<file path="src/rtl/pkt_rr_arbiter.sv">
// Round-robin packet arbiter with bounded urgent override and a one-entry output register.
// Shares one router ingress port among NUM_REQ valid/ready packet sources.
module pkt_rr_arbiter #(
    parameter int unsigned NUM_REQ   = 4,
    parameter int unsigned PKT_W     = 13,
    parameter int unsigned URG_LIMIT = 2
) (
    input  logic                       clk,
    input  logic                       rst,
    input  logic [NUM_REQ-1:0]         req_valid,
    input  logic [NUM_REQ*PKT_W-1:0]   req_packet,
    output logic [NUM_REQ-1:0]         req_ready,
    output logic                       out_valid,
    output logic [PKT_W-1:0]           out_packet,
    input  logic                       out_ready,
    output logic [$clog2(NUM_REQ)-1:0] grant_id,
    output logic                       busy
);

    localparam int unsigned IDX_W = $clog2(NUM_REQ);
    localparam int unsigned CNT_W = $clog2(URG_LIMIT + 1);
    localparam logic [IDX_W-1:0] LAST_IDX = IDX_W'(NUM_REQ - 1);
    localparam logic [IDX_W:0]   NREQ_EXT = (IDX_W + 1)'(NUM_REQ);
    localparam logic [CNT_W-1:0] CNT_MAX  = CNT_W'(URG_LIMIT);

    logic [IDX_W-1:0]       rr_ptr;
    logic [IDX_W-1:0]       urg_ptr;
    logic [CNT_W-1:0]       urg_cnt;

    logic [PKT_W-1:0]       pkt [NUM_REQ];
    logic [NUM_REQ-1:0]     urg_set;
    logic [NUM_REQ-1:0]     cand;
    logic [2*NUM_REQ-1:0]   rot;
    logic [IDX_W-1:0]       start;
    logic [IDX_W-1:0]       offset;
    logic [IDX_W:0]         sum;
    logic [IDX_W-1:0]       win;
    logic [IDX_W-1:0]       win_next;
    logic                   found;
    logic                   urg_mode;
    logic                   any_valid;
    logic                   load_en;
    logic                   xfer;

    // Unpack requester packets and flag urgent (type 2'b11) requests.
    always_comb begin
        for (int i = 0; i < NUM_REQ; i++) begin
            pkt[i]     = req_packet[i*PKT_W +: PKT_W];
            urg_set[i] = req_valid[i] && (pkt[i][3:2] == 2'b11);
        end
    end

    assign any_valid = |req_valid;
    assign urg_mode  = (|urg_set) && (urg_cnt < CNT_MAX);
    assign cand      = urg_mode ? urg_set : req_valid;
    assign start     = urg_mode ? urg_ptr : rr_ptr;
    assign rot       = {cand, cand} >> start;

    // Rotate candidates so the pointer sits at bit 0, then take the first set bit.
    always_comb begin
        offset = '0;
        found  = 1'b0;
        for (int k = 0; k < NUM_REQ; k++) begin
            if (!found && rot[k]) begin
                offset = IDX_W'(k);
                found  = 1'b1;
            end
        end
        sum = {1'b0, start} + {1'b0, offset};
        if (sum >= NREQ_EXT) begin
            sum = sum - NREQ_EXT;
        end
        win = sum[IDX_W-1:0];
    end

    assign win_next = (win == LAST_IDX) ? '0 : win + 1'b1;
    assign load_en  = ~out_valid | out_ready;
    assign xfer     = rst & load_en & any_valid;
    assign busy     = out_valid | any_valid;

    always_comb begin
        req_ready = '0;
        if (xfer) begin
            req_ready[win] = 1'b1;
        end
    end

    // Output register plus arbitration state; state only moves on a transfer.
    always_ff @(posedge clk or negedge rst) begin
        if (!rst) begin
            out_valid  <= 1'b0;
            out_packet <= '0;
            grant_id   <= '0;
            rr_ptr     <= '0;
            urg_ptr    <= '0;
            urg_cnt    <= '0;
        end else begin
            if (xfer) begin
                out_valid  <= 1'b1;
                out_packet <= pkt[win];
                grant_id   <= win;
                if (urg_mode) begin
                    urg_ptr <= win_next;
                    if (urg_cnt != CNT_MAX) begin
                        urg_cnt <= urg_cnt + 1'b1;
                    end
                end else begin
                    rr_ptr  <= win_next;
                    urg_cnt <= '0;
                end
            end else if (out_valid && out_ready) begin
                out_valid <= 1'b0;
            end
        end
    end

endmodule
</file>
<file path="config.mk">
export PLATFORM = asap7
export DESIGN_NAME = pkt_rr_arbiter
export DESIGN_NICKNAME = d
export VERILOG_FILES = /design/src/rtl/pkt_rr_arbiter.sv
export SDC_FILE = /design/constraint.sdc
export NUM_CORES = 1
export LEC_CHECK = 0
export BUFFER_PORTS_ARGS = -buffer_cell BUFx4_ASAP7_75t_R
export CAP_MARGIN = 15
export CORE_MARGIN = 2.5
export CORE_UTILIZATION = 55
export CORNER = BC
export CTS_BUF_LIST = BUFx16f_ASAP7_75t_R
export CTS_CLUSTER_SIZE = 14
export DETAILED_ROUTE_END_ITERATION = 12
export PLACE_DENSITY = 0.88
export SYNTH_ARGS = -nofsm -noshare
export SYNTH_HDL_FRONTEND = slang
export SYNTH_SLANG_ARGS = --single-unit
</file>
<file path="constraint.sdc">
# times in ps, capacitances in fF
create_clock -name clk -period 610 [get_ports clk]
set_clock_uncertainty 15 [all_clocks]
set_input_delay 122 -clock clk [delete_from_list [all_inputs] [get_ports clk]]
set_output_delay 122 -clock clk [all_outputs]
set_load 2 [all_outputs]
</file>
[After elaboration in Yosys (flattened, before gate mapping)]
Index checks and enable logic that the tools add are counted.
Word-level totals
  output and inout port bits: 21
  word-level logic and storage cells: 69
  register bits: 22
  input bits: 59
Cells by class
  reductions and logical operators: 19
  shift-type cells: 1
  equal/unequal tests: 7
  $add $sub $neg: 4
  muxes and demuxes: 20
  order comparisons: 5
  bitwise logic cells: 7
Operators by type and width (number)
  13-bit binary-select mux with 2-bit select: 1
  13-bit two-way mux: 2
  2-bit two-way mux: 7
  2-bit == test, second input constant: 5
  1-bit logical AND: 10
  4-bit two-way mux: 2
  4-bit OR reduction: 2
  8-bit by 2-bit >> shifter with 4-bit output: 1
  1-bit two-way mux: 7
  3-bit >= comparator, second input constant: 2
  2-bit AND reduction: 3
  2-bit by 1-bit adder with 2-bit output, second input constant: 2
  2-bit by 2-bit adder with 3-bit output: 1
  1-bit zero test: 3
  2-bit by 3-bit less-than comparator with 1-bit output, second input constant: 1
  2-bit NOT with 3-bit output: 1
  1-bit AND: 2
  1-bit demux with 2-bit select: 1
  2-bit by 1-bit >= comparator with 1-bit output, second input constant: 1
  2-bit less-than comparator, second input constant: 1
  2-bit by 1-bit inequality test with 1-bit output, second input constant: 1
  2-bit inequality test, second input constant: 1
  1-bit NOT: 2
  1-bit OR: 2
  2 further kinds: 2

[Depth between registers and ports, before layout]
Gate-level depths: netlist of the first run.
  depth in word-level cells: 24
  depth in mapped cells: 11
  mapped depth without buffers: 8

[Worst setup path after synthesis of the first run]
Ideal clock, no wire load.
  path type: input to output
  start point: in req_packet[15]
  end point: out req_ready[0]
  arrival time: 352.8 ps
  required time: 473.0 ps
  stages on the path: 11
  path buffers: 3
  setup slack: 120.2 ps
  path through: AO33x2 > OAI21x1 > OA21x2 > BUFx6f > OR4x1 > AO32x1 > BUFx6f > OR4x1 > NAND2x2 > BUFx6f > AND2x2
Between the ends
  longest elaborated chain between the ends: 24
  elaborated cells between the ends (all ways): 29
  those cells by class: add/sub (2); order compare (3); eq/ne (1); shift (1); mux (12); reduce/logical (10)
RTL lines
  start, declared: RTL line 11  | input logic [NUM_REQ*PKT_W-1:0] req_packet,
  2-bit == test *: RTL line 49  | urg_set[i] = req_valid[i] && (pkt[i][3:2] == 2'b11);
  1-bit logical AND *: RTL line 49
  4-bit OR reduction: RTL line 54  | assign urg_mode = (|urg_set) && (urg_cnt < CNT_MAX);
  1-bit logical AND: RTL line 54
  4-bit two-way mux / 2-bit two-way mux (equally long branches): RTL line 55, 56
  8-bit by 2-bit >> shifter with 4-bit output: RTL line 57  | assign rot = {cand, cand} >> start;
  1-bit two-way mux: RTL line 64  | if (!found && rot[k]) begin
  1-bit zero test: RTL line 64
  [... 8 more ...]
  2-bit by 2-bit adder with 3-bit output *: RTL line 69  | sum = {1'b0, start} + {1'b0, offset};
  3-bit >= comparator / 2-bit by 1-bit subtractor with 2-bit output (equally long branches): RTL line 70, 71
  2-bit two-way mux *: RTL line 70  | if (sum >= NREQ_EXT) begin
  2-bit by 3-bit less-than comparator with 1-bit output (not written as such) / 2-bit by 1-bit >= comparator with 1-bit output (equally long branches): RTL line 84  | req_ready[win] = 1'b1;
  1-bit logical AND (not written as such): RTL line 84
  1-bit two-way mux (not written as such): RTL line 84
  1-bit demux with 2-bit select *: RTL line 84
  4-bit two-way mux *: RTL line 83  | if (xfer) begin
  end, declared: RTL line 12  | output logic [NUM_REQ-1:0] req_ready,
Every way passes the cells marked *; elsewhere a longest branch is shown, timed or not.

[Worst setup path in the final report of the first run]
  start point: in req_valid[0]
  end point: out req_ready[2]
Between the ends
  longest elaborated chain between the ends: 23
  elaborated cells between the ends (all ways): 30
  those cells by class: add/sub (2); order compare (3); shift (1); mux (12); bitwise (1); reduce/logical (11)
RTL lines
  start, declared: RTL line 10  | input logic [NUM_REQ-1:0] req_valid,
  1-bit logical AND: RTL line 49
  4-bit OR reduction: RTL line 54
  1-bit logical AND: RTL line 54
  4-bit two-way mux / 2-bit two-way mux (equally long branches): RTL line 55, 56
  8-bit by 2-bit >> shifter with 4-bit output: RTL line 57
  1-bit two-way mux: RTL line 64
  1-bit zero test: RTL line 64
  1-bit logical AND: RTL line 64
  [... 7 more ...]
  2-bit by 2-bit adder with 3-bit output: RTL line 69
  3-bit >= comparator / 2-bit by 1-bit subtractor with 2-bit output (equally long branches): RTL line 70, 71
  2-bit two-way mux: RTL line 70
  2-bit by 3-bit less-than comparator with 1-bit output (not written as such) / 2-bit by 1-bit >= comparator with 1-bit output (equally long branches): RTL line 84
  1-bit logical AND (not written as such): RTL line 84
  1-bit two-way mux (not written as such): RTL line 84
  1-bit demux with 2-bit select: RTL line 84
  4-bit two-way mux *: RTL line 83
Marked as above.

==> summary.md, run 1 <==
| Metric | Value |
|---|---|
| Status | finished, final reports clean |
| Via count | 2664 |
| Crit path kind | input port to output port |
| Period minus WS final | 554 ps |
| # hold bufs at CTS | 0 |
| Die Span Y | 12.1 um |
| CP cell instances | BUFx4, AO33x2, OAI21x1, AO21x1, AND3x1, AO32x1, AND4x1, OR2x2, AND2x2, BUFx4 |
| GPL Wtd Cong | 0.556 |
| Slowest stage delay, CP | 41 ps |
| Mean routed wirelength per cell | 2.30 um |
| Number of global-route vias before repair | 2482 |
| Yosys warnings | 1 |
| Max H-tree Level | 1 |
| Hold WC Path Type | flip-flop to flip-flop |
| Unique masters post-synth | 30 |
| Slowest cell on crit path | AND4x1 |
| CTS tree | built |
| Worst Path Arrival | 417 ps |
| Io pins | 80 |
| Core area | 47.7 um2 |
| Mapped Area | 27.9 um2 |
| Worst skew pair latency | 29 ps |
| Antenna cell count | 0 |
| Max-slew violations | 0 |
| Worst Setup End Kind | output port |
| Die Wd | 12.1 um |
| Total GRT Usage | 6.78% |
| Max Cap Violations | 0 |
| Leak | 21.8 nW |
| Crit Path Max Fanout | 11 |
| Synthesized area per cell | 0.124 um2 |
| Worst Tran Pin Value | 95.1 ps |
| CP Launch Type | input port |
| Placed Cells | 365 |
| PortBufs | 79 |
| Tot Pwr | 463 uW |
| Hold_ws | 24.6 ps |
| Dpl cell area | 37.4 um2 |
| Largest net degree at the start of global routing | 28 |
| M3 wire len | 380 um |
| Setup TNS | 0 ps |
| Worst Path Required | 473 ps |
| Final hold vios | 0 |
| Initial DRC Count | 135 |
| First-pass GRT wire length | 1300 um |
| Num CTS Buffers | 3 |
| Slew HR | 70.3% |
| Die area | 147 um2 |
| Post-Route WL | 849 um |
| Critical path buffers and inverters | 2 |
| Root Driver | BUFx16f |
| Post_cts resized | 0 |
| Rows | 25 |
| Vias/cell | 7.22 |
| Fillcell total | 241 |
| Clk slew on worst S/H paths | 9 ps |
| RSZ-0062 raised after global routing | false |
| Final period utilization | 90.7% |
| Fin cells | 369 |
| Number of routed nets with antenna violations | 0 |
| 1st-pass router iterations | 4 |
| Final instance area | 38.5 um2 |
| Max Clock Freq | 1810 MHz |
| Post-Synthesis Cells | 225 |
| Post-CTS Repair Setup Buffers | 0 |
| Sink Count | 22 |
| Final setup fails | 0 |
| Final-stage net count | 379 |
| DRC Markers | 0 |
| Max Buffers Root-to-Sink | 2 |
| WL M2 | 256 um |
| Pwr per Cell Area | 12000 nW/um2 |
| Dpl hpwl | 683 um |
| Register area share after synthesis | 29.9% |
| CP dominant cell by count | BUFx4 |
| Top delay family on crit path | compound AO/OA/AOI/OAI gates |
| Starting Density | 58.5% |
| Max VDD drop | 3510 uV |
| Area grow syn2layout | 37.7% |
| Total grt overflow | 0 |
| M4 wire length | 105 um |
| #FFs+latches synth | 22 |
| Ratio of cells with drive above 1 in the final layout | 41.1% |
[registers in the layout (all words and copies together) (netlist names)]
name,count
out_valid,1
out_packet,13
rr_ptr,2
urg_cnt,2
urg_ptr,2
grant_id,2
[stage by stage]
stage	setup WS [ps]	utilization, %
4_1_cts	60.2	80.5
5_1_grt	48.7	80.5
6_report	56.5	80.5
3_5_place_dp	61.7	78.4
3_3_place_gp	64.1	78.4
2_1_floorplan	120	-
[worst paths after layout]
path,cells after the start,end,startpoint,slack [ps]
min,1,urg_ptr[1],urg_ptr[1],25
max in group asynchronous,1,grant_id[0],rst,482
max reg2reg,8,out_packet[8],urg_cnt[1],280
min in group asynchronous,1,urg_cnt[1],rst,84
min reg2reg,1,urg_ptr[1],urg_ptr[1],25
max,10,req_ready[2],req_valid[0],56
[synth_stat cells]
cell type,instances,share of area (%)
DFFASRHQNx1,22,30
TIEHIx1,1,0.16
AO31x2,1,0.84
NAND3x1,1,0.57
OAI21x1,8,3.3
OAI22x1,1,0.52
AOI211x1,1,0.63
OA21x2,9,3.3
OR3x1,13,4.1
BUFx6f,3,1.6
NAND2x2,2,1.0
AOI21x1,5,2.1
OA221x2,1,0.84
AND3x1,24,7.5
BUFx3,3,0.94
XNOR2x2,1,0.57
INVx1,22,3.4
BUFx2,7,1.8
AND4x1,4,1.5
OR4x1,4,1.5
NOR3x1,1,0.57
OR2x2,3,0.94
OA211x2,11,4.6
AO221x1,15,7.8
AND2x2,15,4.7
AO21x1,34,11
AO33x2,2,1.0
AO32x1,2,0.84
NOR2x1,2,0.63
NAND2x1,7,2.2
[metal layers]
layer	share of wire, %	GRT usage [%]	up-vias
M4	12	2.75	58
M2	30	12.8	1387
M6	0	0	0
M7	0	0	-
M5	13	5.05	2
M1	-	-	1005
M3	45	12.7	212
[where the power goes]
| group | internal [mW] | switching, mW |
|---|---|---|
| clock | 0.0458 | 0.0223 |
| combinational | 0.149 | 0.143 |
| sequential | 0.0892 | 0.0135 |
[worst reg2reg max path: stages (launching register included)]
cell and delay [ps]:
DFFASRHQNx1 57, OAI21x1 36, BUFx3 29, AO21x1 26
NAND2x1 18, AO32x1 36, AND4x1 42, OR2x2 29
AO221x1 27
[layout make-up]
type                       count  area [um2]  area share (%)
clock buffer                   3       0.962            2.50
timing repair buffer          82        8.33            21.6
tap                           50        1.46            3.79
inverter                      22       0.962            2.50
sequential                    22        8.34            21.7
tie                           22       0.962            2.50
clock inverter                 1      0.0729           0.190
multi-input combinational    167        17.4            45.2
[logic make-up (layout without fill, tap and decap cells)]
logic type,after synthesis,in the layout,synth area share [%]
and+or+nand+nor,76,76,25.2
AOI/OAI and AO/OA,90,90,36.5
xor gates and xnor gates,1,1,0.574
other,1,22,0.157
buffers and inverters,35,108,7.78
DFF,22,22,29.9
[cells in the final DEF, fill, tap and decap left out, types with 4 or more instances in the layout]
cell type / count
OAI21x1: 8
OA21x2: 9
BUFx4: 79
OR3x1: 13
DFFASRHQNx1: 22
AOI21x1: 5
AO21x1: 34
OA211x2: 11
AND2x2: 15
AO221x1: 15
OR4x1: 4
TIEHIx1: 22
AND3x1: 24
NAND2x1: 7
INVx1: 22
AND4x1: 4
(Power assumes the default switching activity.)
==> run 2, diff against run 1 <==
Settings changed: BUFFER_PORTS_ARGS -buffer_cell BUFx4_ASAP7_75t_R to default, CORE_UTILIZATION 55 to 65, DONT_BUFFER_PORTS from default to 1, PLACE_DENSITY 0.88 to 0.85.
==> summary.md, run 2 (same netlist as run 1, synthesis figures left out) <==
| Metric | Value |
|---|---|
| Switching share of total power | 40.9% |
| Final period utilization | 87.3% |
| Crit path kind | input port to output port |
| Core area | 40.2 um2 |
| Worst Tran Pin Value | 96.4 ps |
| Clk slew on worst S/H paths | 9 ps |
| Max H-tree Level | 1 |
| Slowest cell on crit path | OAI21x1 |
| Largest net degree at the start of global routing | 29 |
| Critical R2R Capture | out_packet[8] |
| Slowest stage delay, CP | 47 ps |
| Leak | 15.6 nW |
| Area grow syn2layout | 8.09% |
| Rows | 23 |
| Die Span Y | 11.6 um |
| Via count | 2371 |
| Final setup fails | 0 |
| Top delay family on crit path | compound AO/OA/AOI/OAI gates |
| Number of global-route vias before repair | 2178 |
| Pwr per Cell Area | 13600 nW/um2 |
| Final-stage net count | 299 |
| Clk pwr share | 16.3% |
| Post-Route WL | 782 um |
| Hold Crit Endpoint | grant_id[0] |
| # hold bufs at CTS | 0 |
| Post_cts resized | 0 |
| Max-slew violations | 0 |
| Worst Path Required | 473 ps |
| Biggest register | out_packet |
| RSZ-0062 raised after global routing | false |
| 1st-pass router iterations | 4 |
| Num CTS Buffers | 3 |
| CTS tree | built |
| Hold WC Path Type | flip-flop to flip-flop |
| Max Clock Freq | 1880 MHz |
| Internal | 242 uW |
| Post-CTS Repair Setup Buffers | 0 |
| P_sw | 168 uW |
| Initial DRC Count | 104 |
| Ratio of cells with drive above 1 in the final layout | 21.3% |
| First-pass GRT wire length | 1160 um |
| Dpl hpwl | 645 um |
| Die area | 134 um2 |
| Reg2reg path depth | 7 |
| R2r setup slk | 274 ps |
| Max Buffers Root-to-Sink | 2 |
| Die Wd | 11.6 um |
| Max reg flops | 13 |
| Total grt overflow | 0 |
| DRC Markers | 0 |
| Worst Path Arrival | 396 ps |
| GPL Wtd Cong | 0.578 |
| Slew HR | 69.9% |
| Max VDD drop | 3900 uV |
| Io pins | 80 |
| PortBufs | 0 |
| Crit Reg-Reg Startpoint | urg_cnt[1] |
| Hold path depth | 1 |
| Antenna cell count | 0 |
| HP Start | grant_id[0] |
| Period minus WS final | 533 ps |
| Logic gate share of total power | 58.5% |
| Sink Count | 22 |
| Status | finished, final reports clean |
| Worst skew pair latency | 29 ps |
| CP cell instances | AO33x2, OAI21x1, AO21x1, AND3x1, AO32x1, AND4x1, OR2x2, AND2x2 |
| Setup TNS | 0 ps |
| Number of routed nets with antenna violations | 0 |
| Root Driver | BUFx16f |
| CP Launch Type | input port |
| Worst Setup End Kind | output port |
| Commonest cells after routing, fill and taps aside | 34 x AO21x1, 24 x AND3x1, 22 x INVx1, 22 x DFFASRHQNx1, 22 x TIEHIx1 |
| Mean routed wirelength per cell | 2.74 um |
| Flop pwr share | 25.2% |
| Total GRT Usage | 6.68% |
| Critical path buffers and inverters | 0 |
| Max Cap Violations | 0 |
| Hold_ws | 23.0 ps |
| Crit Path Max Fanout | 17 |
| Vias/cell | 8.32 |
| Most common cell after layout, fill and taps aside | AO21x1 |
| Starting Density | 69.4% |
| Final hold vios | 0 |
==> run 2: layer usage <==
metal | wire [um] | part of all wire [%] | global-route usage [%] | up-vias
M4 | 160 | 20 | 5.08 | 50
M2 | 213 | 27 | 12.0 | 1229
M6 | 0 | 0 | 0 | 0
M1 | - | - | - | 845
M5 | 78 | 10 | 4.07 | 0
M7 | 0 | 0 | 0 | -
M3 | 330 | 42 | 12.1 | 247
==> run 2: how the worst max path moves through the flow <==
stage                   start  cells past startpoint  slack, ps      endpoint
2_1_floorplan  req_packet[15]                     11        120  req_ready[0]
3_3_place_gp     req_valid[0]                      8         88  req_ready[2]
3_5_place_dp     req_valid[0]                      8         81  req_ready[2]
4_1_cts          req_valid[0]                      8         81  req_ready[2]
5_1_grt          req_valid[0]                      8         74  req_ready[2]
6_report         req_valid[0]                      8         77  req_ready[2]
==> run 2: power by group through the flow <==
stage,clock (mW),sequential (mW),combinational [mW]
6_report,0.0670,0.103,0.240
5_1_grt,0.0690,0.105,0.249
4_1_cts,0.0673,0.103,0.240
3_5_place_dp,0,0.104,0.239
3_3_place_gp,0,0.104,0.234
2_1_floorplan,0,0.102,0.230
==> run 2: area by class of cell <==
type / instances / area (um2)
timing repair buffer: 2 / 0.175
clock inverter: 1 / 0.0729
tap: 46 / 1.34
inverter: 22 / 0.962
clock buffer: 3 / 0.962
fill: 221 / 10.0
tie: 22 / 0.962
multi-input combinational: 167 / 17.4
sequential: 22 / 8.34
==> run 2: through the flow <==
stage                     cells  util [%]  setup slack [ps]  power, mW  cell area, um2
final                       285      75.0              77.4      0.410            30.2
after global routing        285      75.0              73.8      0.423            30.2
after CTS                   285      75.0              81.1      0.410            30.2
after detailed placement    281      72.5              80.9      0.343            29.2
after global placement      281      72.5              88.4      0.338            29.2
after floorplan             246         -               120      0.332            28.9
==> run 3, diff against run 2 <==
Settings changed: CAP_MARGIN 15 to default, CTS_BUF_LIST BUFx16f_ASAP7_75t_R to default, GPL_TIMING_DRIVEN from default to 0.
==> summary.md, run 3 (same netlist as run 1, synthesis figures left out) <==
| Metric | Value |
|---|---|
| Flop pwr share | 26.6% |
| Switching share of total power | 43.6% |
| Root Driver | BUFx2 |
| Slew HR | 79.9% |
| Status | finished, final reports clean |
| Period minus WS final | 509 ps |
| Max Cap Violations | 0 |
| Mean routed wirelength per cell | 2.66 um |
| Internal | 216 uW |
| Number of global-route vias before repair | 2171 |
| Worst Setup End Kind | output port |
| Number of routed nets with antenna violations | 0 |
| DRC Markers | 0 |
| Fillcell total | 220 |
| Final period utilization | 83.5% |
| Max Clock Freq | 1960 MHz |
| Slowest cell on crit path | OR2x2 |
| Final instance area | 30.5 um2 |
| Num CTS Buffers | 3 |
| Critical path buffers and inverters | 1 |
| Starting Density | 69.4% |
| Post_cts resized | 0 |
| Max H-tree Level | 1 |
| Slowest stage delay, CP | 34 ps |
| CP dominant cell by count | OA21x2 |
| Post-Route WL | 788 um |
| Logic gate share of total power | 66.8% |
| Crit path kind | input port to output port |
| Clk pwr share | 6.5% |
| Final-stage net count | 310 |
| Ratio of cells with drive above 1 in the final layout | 24.8% |
| Via count | 2425 |
| Core area | 40.2 um2 |
| Worst Path Required | 473 ps |
| Register area | 8.34 um2 |
| Die Wd | 11.6 um |
| Dpl hpwl | 662 um |
| Total grt overflow | 0 |
| Multi-input gate area | 17.4 um2 |
| Post-CTS Repair Setup Buffers | 0 |
| Clk slew on worst S/H paths | 28 ps |
| RSZ-0062 raised after global routing | false |
| Initial DRC Count | 69 |
| Leak | 15.6 nW |
| Pwr per Cell Area | 12600 nW/um2 |
| Setup TNS | 0 ps |
| First-pass GRT wire length | 1150 um |
| 1st-pass router iterations | 4 |
| Dpl cell area | 30.2 um2 |
| R2r setup slk | 291 ps |
| Final setup fails | 0 |
| Hold WC Path Type | flip-flop to flip-flop |
| Max-slew violations | 0 |
| Most common cell after layout, fill and taps aside | AO21x1 |
| Crit Path Max Fanout | 10 |
| Final hold vios | 0 |
| Die area | 134 um2 |
| Biggest register | out_packet |
| P_sw | 167 uW |
| Sink Count | 22 |
| Largest net degree at the start of global routing | 24 |
| CP Launch Type | input port |
| Commonest cells after routing, fill and taps aside | 34 x AO21x1, 24 x AND3x1, 22 x INVx1, 22 x DFFASRHQNx1, 22 x TIEHIx1 |
| Worst skew pair latency | 36 ps |
| Vias/cell | 8.19 |
| Max Buffers Root-to-Sink | 2 |
| Max reg flops | 13 |
| # hold bufs at CTS | 0 |
| CTS tree | built |
| Die Span Y | 11.6 um |
| Top delay family on crit path | compound AO/OA/AOI/OAI gates |
| WL M2 | 209 um |
| M3 wire len | 335 um |
| M4 wire length | 165 um |
| Antenna cell count | 0 |
| CP cell instances | AO33x2, OAI21x1, BUFx3, OA21x2, OR4x1, OA21x2, AOI211x1, OR2x2, AND2x2 |
| Worst Path Arrival | 372 ps |
| Io pins | 80 |
| Rows | 23 |
| Total GRT Usage | 6.76% |
| GPL Wtd Cong | 0.577 |
| Area grow syn2layout | 9.13% |
| Worst Tran Pin Value | 64.2 ps |
| PortBufs | 0 |
| Max VDD drop | 3650 uV |
==> run 3: worst paths after layout <==
check                                  start  cells past startpoint             to
worst min-delay path             grant_id[0]                      1    grant_id[0]
worst max register to register    urg_cnt[1]                      9  out_packet[8]
min in group asynchronous                rst                      0  out_packet[7]
max in group asynchronous                rst                      0      rr_ptr[1]
worst max-delay path            req_valid[0]                      9   req_ready[2]
worst min register to register   grant_id[0]                      1    grant_id[0]
==> run 3: final cells by class <==
cell class	instances	area share, %
multi-input cells	167	57.0
clock inverters	1	0.239
clock buffers	3	0.717
tie cells	22	3.16
inverters	22	3.16
well taps	46	4.40
plain buffers	13	3.97
flip-flops and latches	22	27.4
==> run 3: per-stage QoR <==
stage          hold WS (ps)  util, %  total power [mW]  cells  setup slack [ps]
3_3_place_gp           23.1     75.0             0.354    292               108
2_1_floorplan          22.0        -             0.332    246               120
5_1_grt                25.2     75.8             0.396    296              94.8
4_1_cts                23.6     75.8             0.383    296               105
3_5_place_dp           23.3     75.0             0.358    292               106
6_report               23.1     75.8             0.383    296               101
==> run 3: routing by layer <==
layer / track usage, % / share of wire, %
M4: 5.85 / 21
M5: 4.46 / 9.9
M7: 0 / 0
M3: 12.3 / 43
M2: 11.2 / 27
M6: 0 / 0
==> run 3: power by group through the flow <==
stage	Clock [mW]	Combinational, mW	Sequential [mW]
after global routing	0.0271	0.266	0.103
after detailed placement	0	0.255	0.104
after global placement	0	0.250	0.103
after floorplan	0	0.230	0.102
final	0.0250	0.256	0.102
after CTS	0.0255	0.255	0.102
